The PDK used here is IHP SG13G2 with a modified .lib file: the timing, capacitance and power values were changed, while the .lef, .gds and wire RC files are unchanged. All results below are for the modified .lib, and differ from what the original PDK gives.

`config.mk`:
```
export PLATFORM = ihp-sg13g2
export DESIGN_NAME = redmule_cfg_slave
export DESIGN_NICKNAME = d
export VERILOG_FILES = /design/src/rtl/redmule_cfg_slave.sv
export SDC_FILE = /design/constraint.sdc
export NUM_CORES = 1
export LEC_CHECK = 0
export ABC_AREA = 1
export BUFFER_PORTS_ARGS = -buffer_cell sg13g2_buf_4
export CAP_MARGIN = 40
export CORE_MARGIN = 20
export CORE_UTILIZATION = 42
export CTS_CLUSTER_SIZE = 7
export DETAILED_ROUTE_END_ITERATION = 16
export GPL_TIMING_DRIVEN = 0
export LIB_FILES = /design/modified/sg13g2_stdcell_typ_1p20V_25C.lib
export PLACE_DENSITY_LB_ADDON = 0.2
export SYNTH_ARGS = -nofsm -noshare
export SYNTH_HDL_FRONTEND = slang
export SYNTH_SLANG_ARGS = --single-unit
```
`constraint.sdc`:
```
create_clock -name clk_i -period 4.6 [get_ports clk_i]
set_input_delay 0.92 -clock clk_i [delete_from_list [all_inputs] [get_ports clk_i]]
set_output_delay 0.92 -clock clk_i [all_outputs]
set_load 0.1 [all_outputs]
```
`src/rtl/redmule_cfg_slave.sv`:
```
// Configuration slave for the RedMulE engine: staged job registers, trigger/commit, and status.
// Define REDMULE_CFG_READBACK_EN to make STAGE registers readable.
module redmule_cfg_slave #(
  parameter int unsigned NumCfgRegs = 6,
  parameter int unsigned DataWidth  = 32,
  parameter int unsigned IdWidth    = 1
) (
  input  logic                            clk_i,
  input  logic                            rst_ni,
  input  logic                            clear_i,
  input  logic                            req_i,
  input  logic                            wen_i,
  input  logic [DataWidth/8-1:0]          be_i,
  input  logic [31:0]                     add_i,
  input  logic [DataWidth-1:0]            data_i,
  input  logic [IdWidth-1:0]              id_i,
  output logic                            gnt_o,
  output logic                            r_valid_o,
  output logic [DataWidth-1:0]            r_data_o,
  output logic [IdWidth-1:0]              r_id_o,
  output logic                            cfg_complete_o,
  output logic [NumCfgRegs*DataWidth-1:0] job_regs_o,
  output logic                            job_valid_o,
  input  logic                            job_ready_i,
  input  logic                            busy_i
);

  localparam int unsigned NumBytes = DataWidth / 8;

  logic [NumCfgRegs*DataWidth-1:0] stage_q;
  logic [NumCfgRegs*DataWidth-1:0] job_regs_q;
  logic [NumCfgRegs-1:0]           mask_q;
  logic [NumCfgRegs-1:0]           stage_sel;
  logic                            job_valid_q;
  logic                            err_q;
  logic                            r_valid_q;
  logic [DataWidth-1:0]            r_data_q;
  logic [IdWidth-1:0]              r_id_q;

  logic is_trig, is_status, stall, do_write, do_read, commit, trig_err;
  logic [DataWidth-1:0] rdata;

  always_comb begin
    stage_sel = '0;
    for (int unsigned i = 0; i < NumCfgRegs; i++) begin
      stage_sel[i] = (add_i == 32'h40 + 32'(4 * i));
    end
  end

  assign is_trig        = (add_i == 32'h0);
  assign is_status      = (add_i == 32'h4);
  assign cfg_complete_o = &mask_q;

  // A trigger cannot be accepted while the engine still owes us a handshake.
  assign stall    = req_i & ~wen_i & is_trig & job_valid_q & ~job_ready_i;
  assign gnt_o    = req_i & ~stall;
  assign do_write = gnt_o & ~wen_i;
  assign do_read  = gnt_o & wen_i;
  assign commit   = do_write & is_trig & cfg_complete_o;
  assign trig_err = do_write & is_trig & ~cfg_complete_o;

  always_comb begin
    rdata = '0;
    if (do_read) begin
      if (is_status) begin
        rdata[0]              = job_valid_q;
        rdata[1]              = busy_i;
        rdata[2]              = err_q;
        rdata[8 +: NumCfgRegs] = mask_q;
      end
`ifdef REDMULE_CFG_READBACK_EN
      for (int unsigned i = 0; i < NumCfgRegs; i++) begin
        if (stage_sel[i]) rdata = stage_q[i*DataWidth +: DataWidth];
      end
`endif
    end
  end

  always_ff @(posedge clk_i or negedge rst_ni) begin
    if (!rst_ni) begin
      stage_q     <= '0;
      job_regs_q  <= '0;
      mask_q      <= '0;
      job_valid_q <= 1'b0;
      err_q       <= 1'b0;
      r_valid_q   <= 1'b0;
      r_data_q    <= '0;
      r_id_q      <= '0;
    end else if (clear_i) begin
      stage_q     <= '0;
      job_regs_q  <= '0;
      mask_q      <= '0;
      job_valid_q <= 1'b0;
      err_q       <= 1'b0;
      r_valid_q   <= 1'b0;
      r_data_q    <= '0;
      r_id_q      <= '0;
    end else begin
      r_valid_q <= gnt_o;
      if (gnt_o) begin
        r_data_q <= rdata;
        r_id_q   <= id_i;
      end
      for (int unsigned i = 0; i < NumCfgRegs; i++) begin
        if (do_write && stage_sel[i]) begin
          mask_q[i] <= 1'b1;
          for (int unsigned b = 0; b < NumBytes; b++) begin
            if (be_i[b]) stage_q[i*DataWidth + b*8 +: 8] <= data_i[b*8 +: 8];
          end
        end
      end
      // Commit takes priority over the engine handshake in the same cycle.
      if (commit) begin
        job_regs_q  <= stage_q;
        job_valid_q <= 1'b1;
        mask_q      <= '0;
      end else if (job_valid_q && job_ready_i) begin
        job_valid_q <= 1'b0;
      end
      if (trig_err) begin
        err_q <= 1'b1;
      end else if (do_read && is_status) begin
        err_q <= 1'b0;
      end
    end
  end

  assign r_valid_o   = r_valid_q;
  assign r_data_o    = r_data_q;
  assign r_id_o      = r_id_q;
  assign job_regs_o  = job_regs_q;
  assign job_valid_o = job_valid_q;

endmodule

```
`ihp-sg13g2_excerpts/config.mk`:
```
# From ihp-sg13g2/config.mk (excerpt)
# The design's config.mk overrides what is set with ?=.
export DONT_USE_CELLS += \
sg13g2_lgcp_1 \
sg13g2_sighold \
sg13g2_slgcp_1 \
sg13g2_dfrbp_2
export IO_PLACER_V ?= Metal2
export IO_PLACER_H ?= Metal3
export CORE_MARGIN ?= 17.5
export PLACE_DENSITY ?= 0.65
export MIN_ROUTING_LAYER    ?= Metal2
export MAX_ROUTING_LAYER    ?= Metal5
```
`ihp-sg13g2_excerpts/tech.lef`:
```
# From ihp-sg13g2/lef/sg13g2_tech.lef (excerpt)
LAYER Metal1
  TYPE ROUTING ;
  DIRECTION HORIZONTAL ;
  PITCH 0.42 ;
  WIDTH 0.16 ;
END Metal1
LAYER Metal2
  TYPE ROUTING ;
  DIRECTION VERTICAL ;
  PITCH 0.48 ;
  WIDTH 0.20 ;
END Metal2
LAYER Metal3
  TYPE ROUTING ;
  DIRECTION HORIZONTAL ;
  PITCH 0.42 ;
  WIDTH 0.20 ;
END Metal3
LAYER Metal4
  TYPE ROUTING ;
  DIRECTION VERTICAL ;
  PITCH 0.48 ;
  WIDTH 0.20 ;
END Metal4
LAYER Metal5
  TYPE ROUTING ;
  DIRECTION HORIZONTAL ;
  PITCH 0.42 ;
  WIDTH 0.20 ;
END Metal5
# From ihp-sg13g2/lef/sg13g2_stdcell.lef (excerpt)
SITE CoreSite
  CLASS CORE ;
  SIZE 0.48 BY 3.78 ;
END CoreSite
```
`ihp-sg13g2_excerpts/setRC.tcl`:
```
# From ihp-sg13g2/setRC.tcl (excerpt)
# Resistance in kohm and capacitance in pF, per um of wire. Final timing uses extracted values instead.
set_layer_rc -layer Metal2 -resistance 2.53519E-03 -capacitance 1.69121E-04
set_layer_rc -layer Metal3 -resistance 1.54329E-03 -capacitance 1.82832E-04
set_layer_rc -layer Metal4 -resistance 6.31424E-04 -capacitance 1.66454E-04
set_layer_rc -layer Metal5 -resistance 6.84051E-04 -capacitance 8.57431E-05
set_wire_rc -signal -resistance 2.07259E-03 -capacitance 1.73072E-04
set_wire_rc -clock -resistance 2.48603E-03 -capacitance 1.44812E-04
```
`ihp-sg13g2_excerpts/modified/cells.lib`:
```
/* modified .lib (not the original values) */
/* An excerpt, not the whole library; the values are the modified ones that the flow read. It holds,
   for a selection of cell families, the type with the most instances after synthesis (run 1). Some
   cells of the worst setup path after synthesis (run 1) are included. Some of that path's arcs have
   their delay table, with only the index points near the path's slews and loads. Further tables are
   examples, with their first few index points only. Everything else is left out. */
/* /design/modified/sg13g2_stdcell_typ_1p20V_25C.lib (modified) */
library (sg13g2_stdcell_typ_1p20V_25C) {
  delay_model : table_lookup;
  capacitive_load_unit (1,pf);
  leakage_power_unit : "1pW";
  time_unit : "1ns";
  voltage_unit : "1V";
  nom_voltage : 1.2;
  power_lut_template (POWER_7x7ds1) {
    variable_1 : input_transition_time;
    variable_2 : total_output_net_capacitance;
  }
  lu_table_template (TIMING_DELAY_7x7ds1) {
    variable_1 : input_net_transition;
    variable_2 : total_output_net_capacitance;
  }
  power_lut_template (passive_POWER_7x1ds1) {
    variable_1 : input_transition_time;
  }
  cell (sg13g2_a21oi_1) {
    area : 9.072;
    cell_leakage_power : 138.517;
    pin (Y) {
      direction : "output";
      function : "!((A1*A2)+B1)";
      timing () {
        related_pin : "A1";
        timing_sense : negative_unate;
        timing_type : combinational;
        cell_rise (TIMING_DELAY_7x7ds1) {
          index_1 ("0.0186, 0.0966, 0.174");
          index_2 ("0.001, 0.0234, 0.039");
          values ( \
            "0.0656743, 0.250184, 0.37623", \
            "0.101707, 0.295627, 0.422267", \
            "0.121431, 0.333833, 0.462084" \
          );
        }
      }
    }
    pin (A1) {
      direction : "input";
      capacitance : 0.00277281;
    }
    pin (A2) {
      direction : "input";
      capacitance : 0.00280553;
    }
    pin (B1) {
      direction : "input";
      capacitance : 0.00264803;
    }
  }
  cell (sg13g2_buf_1) {
    area : 7.2576;
    cell_leakage_power : 138.999;
    pin (X) {
      direction : "output";
      function : "A";
      timing () {
        related_pin : "A";
        timing_sense : positive_unate;
        timing_type : combinational;
        cell_rise (TIMING_DELAY_7x7ds1) {
          index_1 ("0.0186, 0.0966");
          index_2 ("0.001, 0.0234, 0.039");
          values ( \
            "0.0487069, 0.113009, 0.155713", \
            "0.0813148, 0.146243, 0.189017" \
          );
        }
      }
    }
    pin (A) {
      direction : "input";
      capacitance : 0.00235393;
    }
  }
  cell (sg13g2_dfrbpq_1) {
    area : 48.9888;
    cell_leakage_power : 1072.08;
    pin (Q) {
      direction : "output";
      function : "IQ";
      timing () {
        related_pin : "CLK";
        timing_sense : non_unate;
        timing_type : rising_edge;
        cell_rise (TIMING_DELAY_7x7ds1) {
          index_1 ("0.0186, 0.0966, 0.174");
          index_2 ("0.001, 0.0234, 0.039");
          values ( \
            "0.19539, 0.276945, 0.33109", \
            "0.242354, 0.324627, 0.378918", \
            "0.27444, 0.356563, 0.410839" \
          );
        }
      }
    }
    pin (CLK) {
      direction : "input";
      capacitance : 0.00243732;
      internal_power () {
        rise_power (passive_POWER_7x1ds1) {
          index_1 ("0.0186, 0.0966");
          values ( \
            "0.0187796, 0.0181228" \
          );
        }
      }
    }
    pin (D) {
      direction : "input";
      capacitance : 0.00124927;
    }
    pin (RESET_B) {
      direction : "input";
      capacitance : 0.00447626;
    }
    ff (IQ,IQN) {
      clear : "RESET_B'";
      clocked_on : "CLK";
      next_state : "D";
    }
  }
  cell (sg13g2_inv_1) {
    area : 5.4432;
    cell_leakage_power : 71.1936;
    pin (Y) {
      direction : "output";
      function : "!(A)";
      internal_power () {
        related_pin : "A";
        rise_power (POWER_7x7ds1) {
          index_1 ("0.0186, 0.0966, 0.174");
          index_2 ("0.001, 0.0234, 0.039");
          values ( \
            "0.00171576, 0.00220636, 0.00219961", \
            "0.00171525, 0.00193326, 0.00201989", \
            "0.00192258, 0.00187032, 0.00192265" \
          );
        }
      }
    }
    pin (A) {
      direction : "input";
      capacitance : 0.00298215;
    }
  }
  cell (sg13g2_inv_4) {
    area : 10.8864;
    pin (Y) {
      direction : "output";
      function : "!(A)";
      timing () {
        related_pin : "A";
        timing_sense : negative_unate;
        timing_type : combinational;
        cell_fall (TIMING_DELAY_7x7ds1) {
          index_1 ("0.0966, 0.174, 0.3294");
          index_2 ("0.001, 0.0936, 0.156");
          values ( \
            "0.0345387, 0.127091, 0.168011", \
            "0.0431286, 0.163757, 0.212076", \
            "0.0538432, 0.218651, 0.280882" \
          );
        }
      }
    }
    pin (A) {
      direction : "input";
      capacitance : 0.0116699;
    }
  }
  cell (sg13g2_nand2_1) {
    area : 7.2576;
    cell_leakage_power : 108.057;
    pin (Y) {
      direction : "output";
      function : "!(A*B)";
    }
    pin (A) {
      direction : "input";
      capacitance : 0.00256848;
    }
    pin (B) {
      direction : "input";
      capacitance : 0.00265053;
    }
  }
  cell (sg13g2_nand2_2) {
    area : 10.8864;
    pin (Y) {
      direction : "output";
      function : "!(A*B)";
      timing () {
        related_pin : "A";
        timing_sense : negative_unate;
        timing_type : combinational;
        cell_fall (TIMING_DELAY_7x7ds1) {
          index_1 ("0.0186, 0.0966");
          index_2 ("0.001, 0.0468, 0.078");
          values ( \
            "0.0330332, 0.1529, 0.232032", \
            "0.0579104, 0.202163, 0.282257" \
          );
        }
      }
    }
    pin (A) {
      direction : "input";
      capacitance : 0.00497654;
    }
    pin (B) {
      direction : "input";
      capacitance : 0.00508469;
    }
  }
  cell (sg13g2_nand3_1) {
    area : 9.072;
    pin (Y) {
      direction : "output";
      function : "!(A*B*C)";
      timing () {
        related_pin : "A";
        timing_sense : negative_unate;
        timing_type : combinational;
        cell_fall (TIMING_DELAY_7x7ds1) {
          index_1 ("0.0186, 0.0966, 0.174");
          index_2 ("0.001, 0.0234, 0.039");
          values ( \
            "0.0522762, 0.214489, 0.325234", \
            "0.0826105, 0.258326, 0.369702", \
            "0.101904, 0.300272, 0.413851" \
          );
        }
      }
    }
    pin (A) {
      direction : "input";
      capacitance : 0.002563;
    }
    pin (B) {
      direction : "input";
      capacitance : 0.00267845;
    }
    pin (C) {
      direction : "input";
      capacitance : 0.00265146;
    }
  }
  cell (sg13g2_nor2_1) {
    area : 7.2576;
    pin (Y) {
      direction : "output";
      function : "!(A+B)";
      timing () {
        related_pin : "B";
        timing_sense : negative_unate;
        timing_type : combinational;
        cell_rise (TIMING_DELAY_7x7ds1) {
          index_1 ("0.0186, 0.0966, 0.174");
          index_2 ("0.001, 0.0234");
          values ( \
            "0.0322538, 0.152774", \
            "0.0530697, 0.184901", \
            "0.0643135, 0.215169" \
          );
        }
      }
    }
    pin (A) {
      direction : "input";
      capacitance : 0.0026758;
    }
    pin (B) {
      direction : "input";
      capacitance : 0.00256877;
    }
  }
  cell (sg13g2_nor2_2) {
    area : 10.8864;
    pin (Y) {
      direction : "output";
      function : "!(A+B)";
      timing () {
        related_pin : "A";
        timing_sense : negative_unate;
        timing_type : combinational;
        cell_rise (TIMING_DELAY_7x7ds1) {
          index_1 ("0.0186, 0.0966");
          index_2 ("0.001, 0.0234, 0.039");
          values ( \
            "0.0358491, 0.0966447, 0.13792", \
            "0.0570826, 0.124577, 0.166576" \
          );
        }
      }
    }
    pin (A) {
      direction : "input";
      capacitance : 0.00510692;
    }
    pin (B) {
      direction : "input";
      capacitance : 0.0049318;
    }
  }
  cell (sg13g2_nor2b_2) {
    area : 12.7008;
    pin (Y) {
      direction : "output";
      function : "!(A+!B_N)";
      timing () {
        related_pin : "B_N";
        timing_sense : positive_unate;
        timing_type : combinational;
        cell_rise (TIMING_DELAY_7x7ds1) {
          index_1 ("0.0186, 0.0966");
          index_2 ("0.001, 0.0468, 0.078");
          values ( \
            "0.0714871, 0.194724, 0.27644", \
            "0.106091, 0.229436, 0.311411" \
          );
        }
      }
    }
    pin (A) {
      direction : "input";
      capacitance : 0.00499105;
    }
    pin (B_N) {
      direction : "input";
      capacitance : 0.00235881;
    }
  }
  cell (sg13g2_nor3_1) {
    area : 9.072;
    cell_leakage_power : 169.25;
    pin (Y) {
      direction : "output";
      function : "!(A+B+C)";
      internal_power () {
        related_pin : "C";
        rise_power (POWER_7x7ds1) {
          index_1 ("0.0186, 0.0966");
          index_2 ("0.001, 0.0234");
          values ( \
            "0.00647644, 0.00718884", \
            "0.00618212, 0.00672111" \
          );
        }
      }
    }
    pin (A) {
      direction : "input";
      capacitance : 0.00264966;
    }
    pin (B) {
      direction : "input";
      capacitance : 0.00265959;
    }
    pin (C) {
      direction : "input";
      capacitance : 0.00255091;
    }
  }
  cell (sg13g2_o21ai_1) {
    area : 9.072;
    cell_leakage_power : 231.751;
    pin (Y) {
      direction : "output";
      function : "!((A1+A2)*B1)";
      timing () {
        related_pin : "A1";
        timing_sense : negative_unate;
        timing_type : combinational;
        cell_rise (TIMING_DELAY_7x7ds1) {
          index_1 ("0.0186, 0.0966");
          index_2 ("0.001, 0.0234");
          values ( \
            "0.0728572, 0.243753", \
            "0.10393, 0.279075" \
          );
        }
      }
    }
    pin (A1) {
      direction : "input";
      capacitance : 0.00269724;
    }
    pin (A2) {
      direction : "input";
      capacitance : 0.00267248;
    }
    pin (B1) {
      direction : "input";
      capacitance : 0.0025677;
    }
  }
  cell (sg13g2_tielo) {
    area : 7.2576;
    cell_leakage_power : 76.3594;
    pin (L_LO) {
      direction : "output";
      function : "0";
    }
  }
}
```
The following results are with the modified .lib, not the original.
======== The excerpt's cells in the synthesized netlist (run 1) ========
cells by type
  library cell                   number  total area (sq um)
  inv_1                          601     3,271.4
  dfrbpq_1                       403     19,742.5
  nor3_1                         320     2,903.0
  nor2_1                         244     1,770.9
  nor2_2                         203     2,209.9
  buf_1                          123     892.7
  nand2_1                        72      522.5
  o21ai_1                        66      598.8
  a21oi_1                        10      90.7
  nand2_2                        8       87.1
  nor2b_2                        4       50.8
  nand3_1                        3       27.2
  inv_4                          2       21.8
  tielo                          1       7.3
  types not in the excerpt (12)  432     5,849.6
  total                          2,492   38,046.1

======== Worst setup path after synthesis (run 1), arc by arc ========
No wires, ideal clock.
launch
  path type ............................... input -> output
  input arrival ........................... 0.9200 ns
arc by arc
  library cell  pins      transitions   input slew (ns)  fanout  output load (pF)  arc delay (ns)
  nor2_2        A -> Y    fall -> rise  0.0000           3       0.0078            0.0487
  nand3_1       A -> Y    rise -> fall  0.0435           3       0.0070            0.1068
  nor2_1        B -> Y    fall -> rise  0.1014           1       0.0024            0.0621
  nor2b_2       B_N -> Y  rise -> rise  0.0502           2       0.0101            0.1099
  nand2_2       A -> Y    rise -> fall  0.0603           1       0.0049            0.0576
  nand2_2       A -> Y    fall -> rise  0.0484           6       0.0347            0.0988
  inv_4         A -> Y    rise -> fall  0.0989           3       0.1073            0.1372
end of the path
  data arrival time ....................... 1.5412 ns
  required time ........................... 3.6800 ns
  path slack .............................. 2.1388 ns

The following results are with the modified .lib, not the original.
==> flow_metrics.env, run 1 <==
export IMPL_layout_nets=3171
export IMPL_wl_metal2_um=52500
export IMPL_drive_gt1_share_pct=22.6
export IMPL_fillCellCount=5038
export IMPL_setup_ws_ns=1.84
export IMPL_num_vias=18100
export IMPL_pwr_share_clk_pct=34.8
export IMPL_wl_per_cell_um=32.5
export IMPL_rsz0062_at_grt="no"
export IMPL_dieArea_sq_um=116000
export IMPL_cpMostUsedCell="nor2_2"
export IMPL_die_h_um=341
export IMPL_finalHoldViolCount=0
export IMPL_grt_pass1_vias=18400
export IMPL_cts_sinks=403
export IMPL_cp_end_kind="flip-flop"
export IMPL_status="finished, violations left"
export IMPL_clock_latency_ns=0.31
export IMPL_pwr_share_seq_pct=60.1
export IMPL_synth_largest_area_cell="dfrbpq_1"
export IMPL_cpMaxStageDelayCell="buf_1"
export IMPL_ant_nets=0
export IMPL_period_needed_ns=2.76
export IMPL_postCtsSetupRepairBufs=0
export IMPL_grt_pass1_wl_um=146000
export IMPL_leakage_nw=4000
export IMPL_crit_path_start_kind="input pin"
export IMPL_chipWidth_um=341
export IMPL_total_power_mw=14.1
export IMPL_ys_seq_elements=403
export IMPL_clk_path_buf_depth=3
export IMPL_fin_worst_skew_ns=0.00543
export IMPL_drv_cap=0
export IMPL_rows=78
export IMPL_diodes=0
export IMPL_drv_slew=0
export IMPL_grt_overflow_total=0
export IMPL_setup_violations=0
export IMPL_post_route_drc_count=0
export IMPL_grt_usage_pct=11.2
export IMPL_period_share_pct=59.9
export IMPL_highest_layer="Metal5"
export IMPL_internal_power_mw=12.5
export IMPL_p_sw_mw=1.58
export IMPL_layoutNonFillerInstCount=3100
export IMPL_p_comb_share_pct=5.1
export IMPL_cts_root_buf="buf_16"
export IMPL_wl_um=101000
export IMPL_fanout_violations=1
export IMPL_initial_utilization_pct=42.9
export IMPL_ctsResizeCount=0
export IMPL_ioPinCount=305
export IMPL_clkTransAtPathRegs_ns=0.02
export IMPL_firstDrtPassIters=5
export IMPL_syn_to_final_growth_pct=25.1
export IMPL_antenna_found_initial=0
export IMPL_final_core_util_pct=53.7
export IMPL_crit_path_cell_trace="buf_4, nor2_2, nand2_2, nor2_2, nand2_2, nor2_2, inv_4, nor4_2, nand2b_2, buf_8, nor2_2, buf_8, buf_16, buf_1, buf_8, buf_1, nor3_1, nor2_2, inv_1"
export IMPL_syn_inst=2492
export IMPL_globalplace_congestion=0.507
export IMPL_switching_share_pct=11.3
export IMPL_postCtsHoldBufs=0
export IMPL_max_freq_mhz=363
export IMPL_violations="fanout limit"
export IMPL_relSlewSlack_pct=78.1
export IMPL_synth_area_leaders="dfrbpq_1, inv_1, nor3_1"
export IMPL_crit_family="buffers and inverters"
export IMPL_viasPerCell=5.83
export IMPL_syn_avg_cell_area_sq_um=15.3
export IMPL_fp_coreArea_sq_um=88600
export IMPL_cts_tree="built"
export IMPL_first_iter_violations=1213
export IMPL_worst_pin_slew_ns=0.550
export IMPL_ys_seq_area_share_pct=51.9
export IMPL_netlist_area_sq_um=38000
export IMPL_htreeDepth=4
export IMPL_wl_metal3_um=43200
export IMPL_path_class="input pin to flip-flop"
export IMPL_ys_warn_count=1
export IMPL_cpPeakStageDelay_ns=0.42
export IMPL_synth_distinct_cells=26
export IMPL_grt_max_degree=17
export IMPL_synth_top_area_share_pct=51.9
export IMPL_power_density_nw_per_um2=296
export IMPL_dp_hpwl_um=78000
export IMPL_irDropWorstVdd_mv=3.75
export IMPL_final_setup_tns_ns=0
export IMPL_required_ns=4.77
export IMPL_crit_path_max_fanout=8
export IMPL_port_buffers=280
export IMPL_cts_buffers=75
export IMPL_nWellTaps=0
export IMPL_place_inst=3018
export IMPL_hold_path_class="flip-flop to flip-flop"
export IMPL_critical_path_arrival_ns=2.93
export IMPL_wl_metal4_um=4590
export IMPL_pre_cts_ws_ns=1.49
export IMPL_critPathBufInv=9
worst paths after layout:
kind	startpoint	endpoint	slack [ns]	cells past startpoint
worst min register to register	stage_q[0]$_DFFE_PN0P_	stage_q[0]$_DFFE_PN0P_	0.34	2
worst max-delay path	add_i[24]	job_regs_o[177]$_DFFE_PN0P_	1.84	19
worst min-delay path	stage_q[0]$_DFFE_PN0P_	stage_q[0]$_DFFE_PN0P_	0.34	2
min in group asynchronous	rst_ni	job_regs_o[156]$_DFFE_PN0P_	1.41	3
worst max register to register	job_valid_o$_DFFE_PN0P_	job_regs_o[177]$_DFFE_PN0P_	2.42	16
max in group asynchronous	rst_ni	job_regs_o[163]$_DFFE_PN0P_	2.51	6
routing by layer:
layer	vias to the layer above	GRT usage [%]
Metal5	-	0.0964
Metal3	496	17.3
Metal4	21	0.591
Metal2	8421	27.9
Metal1	9148	-
Yosys cell counts, drive strengths merged:
library cell / n
nand3: 3
nand4: 2
tielo: 1
nor4: 198
nor3: 323
nor2b: 118
buf: 234
nand2: 80
nor2: 447
a22oi: 1
nand2b: 1
dfrbpq: 403
a21oi: 10
o21ai: 66
inv: 605
registers in the layout, summed over array words and instances, names as in the netlist:
signal	flops
err_q	1
job_regs_o	192
job_valid_o	1
mask_q	6
r_data_o	9
r_id_o	1
r_valid_o	1
stage_q	192
cell usage in the layout (no fill, tap or decap):
master and instances:
a21oi_1 10, a22oi_1 1, buf_1 346, buf_16 100, buf_2 5, buf_4 330, buf_8 39, dfrbpq_1 403
inv_1 601, inv_2 2, inv_4 2, nand2_1 72, nand2_2 8, nand2b_2 1, nand3_1 3, nand4_1 2
nor2_1 244, nor2_2 203, nor2b_1 114, nor2b_2 4, nor3_1 320, nor3_2 3, nor4_1 194, nor4_2 4
o21ai_1 66, tielo 23
area by class of cell:
cell class	count	area (sq um)	share of cell area, %
buffer	234	3400	7.14
clock buffer	82	3700	7.77
inverter	605	3310	6.95
multi-input combinational	1249	11600	24.3
sequential	403	19700	41.5
tie	23	167	0.351
timing repair buffer	504	5710	12.0
kinds of logic (layout without fill, tap and decap cells):
| group | Yosys count | after routing | share of synthesized area [%] |
|---|---|---|---|
| simple gates | 1172 | 1172 | 28.6 |
| flops | 403 | 403 | 51.9 |
| compound gates | 77 | 77 | 1.84 |
| other cells | 1 | 23 | 0.0191 |
| buf+inv | 839 | 1425 | 17.6 |
power by group through the flow:
stage / combinational, mW / clock [mW] / sequential [mW]
2_1_floorplan: 0.442 / 0 / 8.51
3_5_place_dp: 0.709 / 0 / 8.52
6_report: 0.719 / 4.90 / 8.46
5_1_grt: 0.772 / 5.04 / 8.47
3_3_place_gp: 0.648 / 0 / 8.57
4_1_cts: 0.713 / 4.90 / 8.46
metrics by stage:
stage          area (sq um)  hold slack, ns
6_report              47600           0.341
2_1_floorplan         38200           0.319
3_5_place_dp          43900           0.333
4_1_cts               47600           0.342
3_3_place_gp          42300           0.333
5_1_grt               47600           0.356
tightest hold or removal path, stage by stage (launching register included):
cell      delay, ns
dfrbpq_1       0.22
nor2_1         0.06
nor2_1         0.03
(Power assumes the default switching activity.)
==> run 2: changes to the inputs <==
==> constraint.sdc (replaced) <==
create_clock -name clk_i -period 2.35 [get_ports clk_i]
set_input_delay 0.47 -clock clk_i [delete_from_list [all_inputs] [get_ports clk_i]]
set_output_delay 0.47 -clock clk_i [all_outputs]
set_load 0.1 [all_outputs]
The following results are with the modified .lib, not the original.
==> run 2 against run 1 <==
Net effect:
- critical path type unchanged
- die area unchanged
- first-iteration DRC count increased by 0.58%
- largest cell class unchanged
- the flow still finishes with violations (fanout limit)
- register-to-register slack worse by 2.2 ns
- via count is 0.16% lower
==> flow_metrics.env, run 2 (synthesized netlist as in run 1, its figures left out) <==
export IMPL_critical_path_arrival_ns=2.38
export IMPL_power_density_nw_per_um2=579
export IMPL_crit_path_start_kind="input pin"
export IMPL_post_route_drc_count=0
export IMPL_final_cell_area_sq_um=47600
export IMPL_diodes=0
export IMPL_setup_violations=0
export IMPL_hold_path_class="flip-flop to flip-flop"
export IMPL_postCtsSetupRepairBufs=0
export IMPL_rows=78
export IMPL_globalplace_congestion=0.507
export IMPL_grt_pass1_vias=18400
export IMPL_nWellTaps=0
export IMPL_clock_latency_ns=0.31
export IMPL_drive_gt1_share_pct=22.7
export IMPL_grt_usage_pct=11.2
export IMPL_cts_sinks=403
export IMPL_clkTransAtPathRegs_ns=0.02
export IMPL_dieArea_sq_um=116000
export IMPL_grt_overflow_total=0
export IMPL_final_common_cell="inv_1"
export IMPL_fillCellCount=5038
export IMPL_worst_pin_slew_ns=0.439
export IMPL_htreeDepth=4
export IMPL_rsz0062_at_grt="no"
export IMPL_initial_utilization_pct=42.9
export IMPL_violations="fanout limit"
export IMPL_layout_nets=3171
export IMPL_drv_cap=0
export IMPL_fin_worst_skew_ns=0.00511
export IMPL_die_h_um=341
export IMPL_firstDrtPassIters=5
export IMPL_fp_coreArea_sq_um=88600
export IMPL_fanout_violations=1
export IMPL_cts_buffers=75
export IMPL_pre_cts_ws_ns=-0.311
export IMPL_ioPinCount=305
export IMPL_required_ns=2.52
export IMPL_final_cell_mix="inv_1, dfrbpq_1, buf_1, buf_4, nor3_1"
export IMPL_path_class="input pin to flip-flop"
export IMPL_wl_um=101000
export IMPL_postPlaceCellArea_sq_um=43900
export IMPL_leakage_nw=4000
export IMPL_cts_tree="built"
export IMPL_drv_slew=0
export IMPL_dp_hpwl_um=78000
export IMPL_viasPerCell=5.82
export IMPL_finalHoldViolCount=0
export IMPL_status="finished, violations left"
export IMPL_ant_nets=0
export IMPL_setup_ws_ns=0.143
export IMPL_first_iter_violations=1220
export IMPL_relSlewSlack_pct=82.5
export IMPL_grt_max_degree=17
export IMPL_wl_per_cell_um=32.5
export IMPL_max_freq_mhz=453
export IMPL_cts_root_buf="buf_16"
export IMPL_grt_pass1_wl_um=146000
export IMPL_cp_end_kind="flip-flop"
export IMPL_period_share_pct=93.9
export IMPL_clk_path_buf_depth=3
export IMPL_syn_to_final_growth_pct=25.2
export IMPL_antenna_found_initial=0
export IMPL_num_vias=18100
export IMPL_irDropWorstVdd_mv=7.28
export IMPL_chipWidth_um=341
export IMPL_crit_path_max_fanout=8
export IMPL_port_buffers=280
export IMPL_period_needed_ns=2.21
## run 2: cell count changes in the layout (fill, tap and decap cells not counted)
cell and delta:
nor4_1 -1, buf_1 -1, nor4_2 +1, buf_2 +1
## run 2: path summary, 6_finish.rpt
check,start,endpoint,slack (ns),cells after the start
worst max-delay path,clear_i,job_regs_o[87]$_DFFE_PN0P_,0.14,12
worst min-delay path,stage_q[0]$_DFFE_PN0P_,stage_q[0]$_DFFE_PN0P_,0.34,2
worst max register to register,mask_q[0]$_DFFE_PN0P_,job_regs_o[121]$_DFFE_PN0P_,0.22,10
worst min register to register,stage_q[0]$_DFFE_PN0P_,stage_q[0]$_DFFE_PN0P_,0.34,2
max in group asynchronous,rst_ni,job_regs_o[163]$_DFFE_PN0P_,0.68,6
min in group asynchronous,rst_ni,job_regs_o[156]$_DFFE_PN0P_,0.97,3
## run 2: through the flow
stage	hold WS [ns]	util, %	power, mW	setup TNS, ns	cells
6_report	0.341	53.8	27.6	0	3100
5_1_grt	0.356	53.8	27.9	0	3100
4_1_cts	0.342	53.7	27.5	0	3100
3_5_place_dp	0.333	49.6	18.1	-25.88	3018
3_3_place_gp	0.333	47.7	18.0	-305.61	2794
2_1_floorplan	0.319	-	17.5	0	2514
## run 2: repair_timing
item	CTS	global route
hold buffers	0	0
setup endpoints to repair	0	57
gates resized for setup	0	2
## run 2: area by class of cell
| cell class | instances | area (sq um) | share of cell area [%] |
|---|---|---|---|
| Buffer | 234 | 3400 | 7.14 |
| Timing Repair Buffer | 504 | 5710 | 12.0 |
| Sequential cell | 403 | 19700 | 41.5 |
| Multi-Input combinational cell | 1249 | 11600 | 24.4 |
| Clock buffer | 82 | 3700 | 7.76 |
| Inverter | 605 | 3310 | 6.95 |
| Tie cell | 23 | 167 | 0.351 |
## run 2: power breakdown
group          switching [mW]  internal (mW)
sequential             0.0843           16.5
clock                    2.29           7.29
combinational           0.721          0.686
total                    3.10           24.5
## run 2: worst max-delay path: stages
cell and delay, ns:
buf_4 0.08, buf_4 0.10, buf_1 0.24, buf_2 0.15
buf_1 0.15, buf_1 0.24, buf_1 0.41, buf_1 0.18
buf_1 0.17, nor3_1 0.09, nor2_2 0.05, inv_1 0.03
## run 2: layer usage
metal   global-route usage [%]  routed length, um
Metal3                    17.3              43200
Metal4                   0.591               4470
Metal2                    27.9              52600
Metal5                  0.0964                361
==> run 3: changes to the inputs <==
--- a/config.mk
+++ b/config.mk
@@ -9,7 +9,7 @@
 export BUFFER_PORTS_ARGS = -buffer_cell sg13g2_buf_4
 export CAP_MARGIN = 40
 export CORE_MARGIN = 20
-export CORE_UTILIZATION = 42
+export CORE_UTILIZATION = 52
 export CTS_CLUSTER_SIZE = 7
 export DETAILED_ROUTE_END_ITERATION = 16
 export GPL_TIMING_DRIVEN = 0
The following results are with the modified .lib, not the original.
==> run 3 against run 2 <==
Net effect:
- the run still ends with fanout limit unresolved
- sequential share of layout area barely moved
- final area barely moved
- register-to-register slack got worse by 0.08 ns
- combinational power barely moved
- clock-buffer cell count did not move
- largest cell class unchanged
==> flow_metrics.env, run 3 (synthesized netlist as in run 1, its figures left out) <==
export IMPL_status="finished, violations left"
export IMPL_violations="fanout limit"
export IMPL_grt_pass1_vias=18400
export IMPL_period_share_pct=94.4
export IMPL_crit_path_start_kind="input pin"
export IMPL_power_density_nw_per_um2=577
export IMPL_die_h_um=310
export IMPL_drv_cap=0
export IMPL_grt_max_degree=17
export IMPL_cts_sinks=403
export IMPL_chipWidth_um=310
export IMPL_first_iter_violations=1103
export IMPL_final_common_cell="inv_1"
export IMPL_port_buffers=280
export IMPL_grt_pass1_wl_um=141000
export IMPL_postCtsHoldBufs=0
export IMPL_drv_slew=0
export IMPL_max_freq_mhz=451
export IMPL_required_ns=2.60
export IMPL_post_route_drc_count=0
export IMPL_globalplace_congestion=0.574
export IMPL_period_needed_ns=2.22
export IMPL_initial_utilization_pct=53.2
export IMPL_place_inst=3019
export IMPL_setup_violations=0
export IMPL_nWellTaps=0
export IMPL_firstDrtPassIters=5
export IMPL_leakage_nw=2660
export IMPL_wl_per_cell_um=31.1
export IMPL_num_vias=18200
export IMPL_diodes=0
export IMPL_antenna_found_initial=0
export IMPL_syn_to_final_growth_pct=25.1
export IMPL_total_power_mw=27.5
export IMPL_wl_metal4_um=5290
export IMPL_cts_tree="built"
export IMPL_rsz0062_at_grt="no"
export IMPL_wl_metal2_um=47000
export IMPL_cts_buffers=75
export IMPL_rows=70
export IMPL_hold_path_class="input pin to flip-flop"
export IMPL_htreeDepth=4
export IMPL_finalHoldViolCount=0
export IMPL_postPlaceCellArea_sq_um=43900
export IMPL_ant_nets=0
export IMPL_worst_pin_slew_ns=0.469
export IMPL_fp_coreArea_sq_um=71500
export IMPL_final_cell_area_sq_um=47600
export IMPL_critical_path_arrival_ns=2.46
export IMPL_wl_metal3_um=44000
export IMPL_dieArea_sq_um=96400
export IMPL_cts_root_buf="buf_8"
export IMPL_wl_um=96400
export IMPL_layout_nets=3172
export IMPL_fanout_violations=1
export IMPL_path_class="input pin to flip-flop"
export IMPL_layoutNonFillerInstCount=3101
export IMPL_fin_worst_skew_ns=0.00741
export IMPL_irDropWorstVdd_mv=21.9
export IMPL_clkTransAtPathRegs_ns=0.02
export IMPL_ioPinCount=305
export IMPL_clk_path_buf_depth=3
export IMPL_ctsResizeCount=0
export IMPL_drive_gt1_share_pct=22.6
export IMPL_cp_end_kind="flip-flop"
export IMPL_grt_usage_pct=12.9
export IMPL_hold_ws_ns=0.310
export IMPL_dp_hpwl_um=74000
export IMPL_clock_latency_ns=0.40
export IMPL_postCtsSetupRepairBufs=0
export IMPL_viasPerCell=5.86
export IMPL_regToRegSetupSlack_ns=0.14
export IMPL_fillCellCount=3486
export IMPL_grt_overflow_total=0
export IMPL_final_cell_mix="inv_1, dfrbpq_1, buf_1, buf_4, nor3_1"
export IMPL_crit_path_max_fanout=8
export IMPL_relSlewSlack_pct=81.3
## run 3: cell types whose count changed in the layout (fill, tap and decap cells not counted)
cell | previous run | this run
buf_1 | 345 | 347
buf_16 | 100 | 99
nor4_1 | 193 | 194
buf_2 | 6 | 5
buf_8 | 39 | 40
nor4_2 | 5 | 4
## run 3: final timing paths
path | from | end | depth (start not counted)
max | add_i[25] | job_regs_o[112]$_DFFE_PN0P_ | 19
min | busy_i | r_data_o[1]$_DFFE_PN0P_ | 3
max reg2reg | mask_q[2]$_DFFE_PN0P_ | job_regs_o[112]$_DFFE_PN0P_ | 12
min reg2reg | stage_q[157]$_DFFE_PN0P_ | stage_q[157]$_DFFE_PN0P_ | 2
max in group asynchronous | rst_ni | mask_q[0]$_DFFE_PN0P_ | 6
min in group asynchronous | rst_ni | job_regs_o[71]$_DFFE_PN0P_ | 3
## run 3: routing by layer
| metal | global-route usage [%] | share of wire [%] |
|---|---|---|
| Metal2 | 30.4 | 49 |
| Metal4 | 1.15 | 5.5 |
| Metal3 | 20.9 | 46 |
| Metal5 | 0 | 0.080 |
## run 3: cell type report
cell class / count / area, sq um / share of cell area (%)
Multi-Input combinational cell: 1249 / 11600 / 24.4
Buffer: 234 / 3400 / 7.14
Sequential cell: 403 / 19700 / 41.5
Timing Repair Buffer: 505 / 5710 / 12.0
Tie cell: 23 / 167 / 0.351
Inverter: 605 / 3310 / 6.95
Clock buffer: 82 / 3680 / 7.72
## run 3: per-stage QoR
step / worst slack (ns) / setup TNS [ns] / util (%)
finish: 0.133 / 0 / 66.6
global route: 0.00300 / 0 / 66.6
CTS: 0.152 / 0 / 66.6
detailed placement: -0.248 / -17.31 / 61.4
global placement: -0.894 / -291.22 / 59.1
floorplan: 0.558 / 0 / -
## run 3: where the power goes
part	switching, mW	internal, mW
Sequential	0.0879	16.5
Clock	2.24	7.25
Combinational	0.729	0.686
Total	3.06	24.4
## run 3: worst max-delay path, stage by stage
cell	delay, ns
buf_4	0.06
nor2_2	0.05
nand2_1	0.07
nor2_2	0.06
nand2_2	0.09
nor2_2	0.09
inv_4	0.06
nor4_2	0.11
nand2b_2	0.12
buf_8	0.12
nor2_2	0.07
buf_8	0.11
buf_16	0.08
buf_1	0.37
buf_8	0.18
buf_1	0.18
nor3_1	0.09
nor2_2	0.06
inv_1	0.04
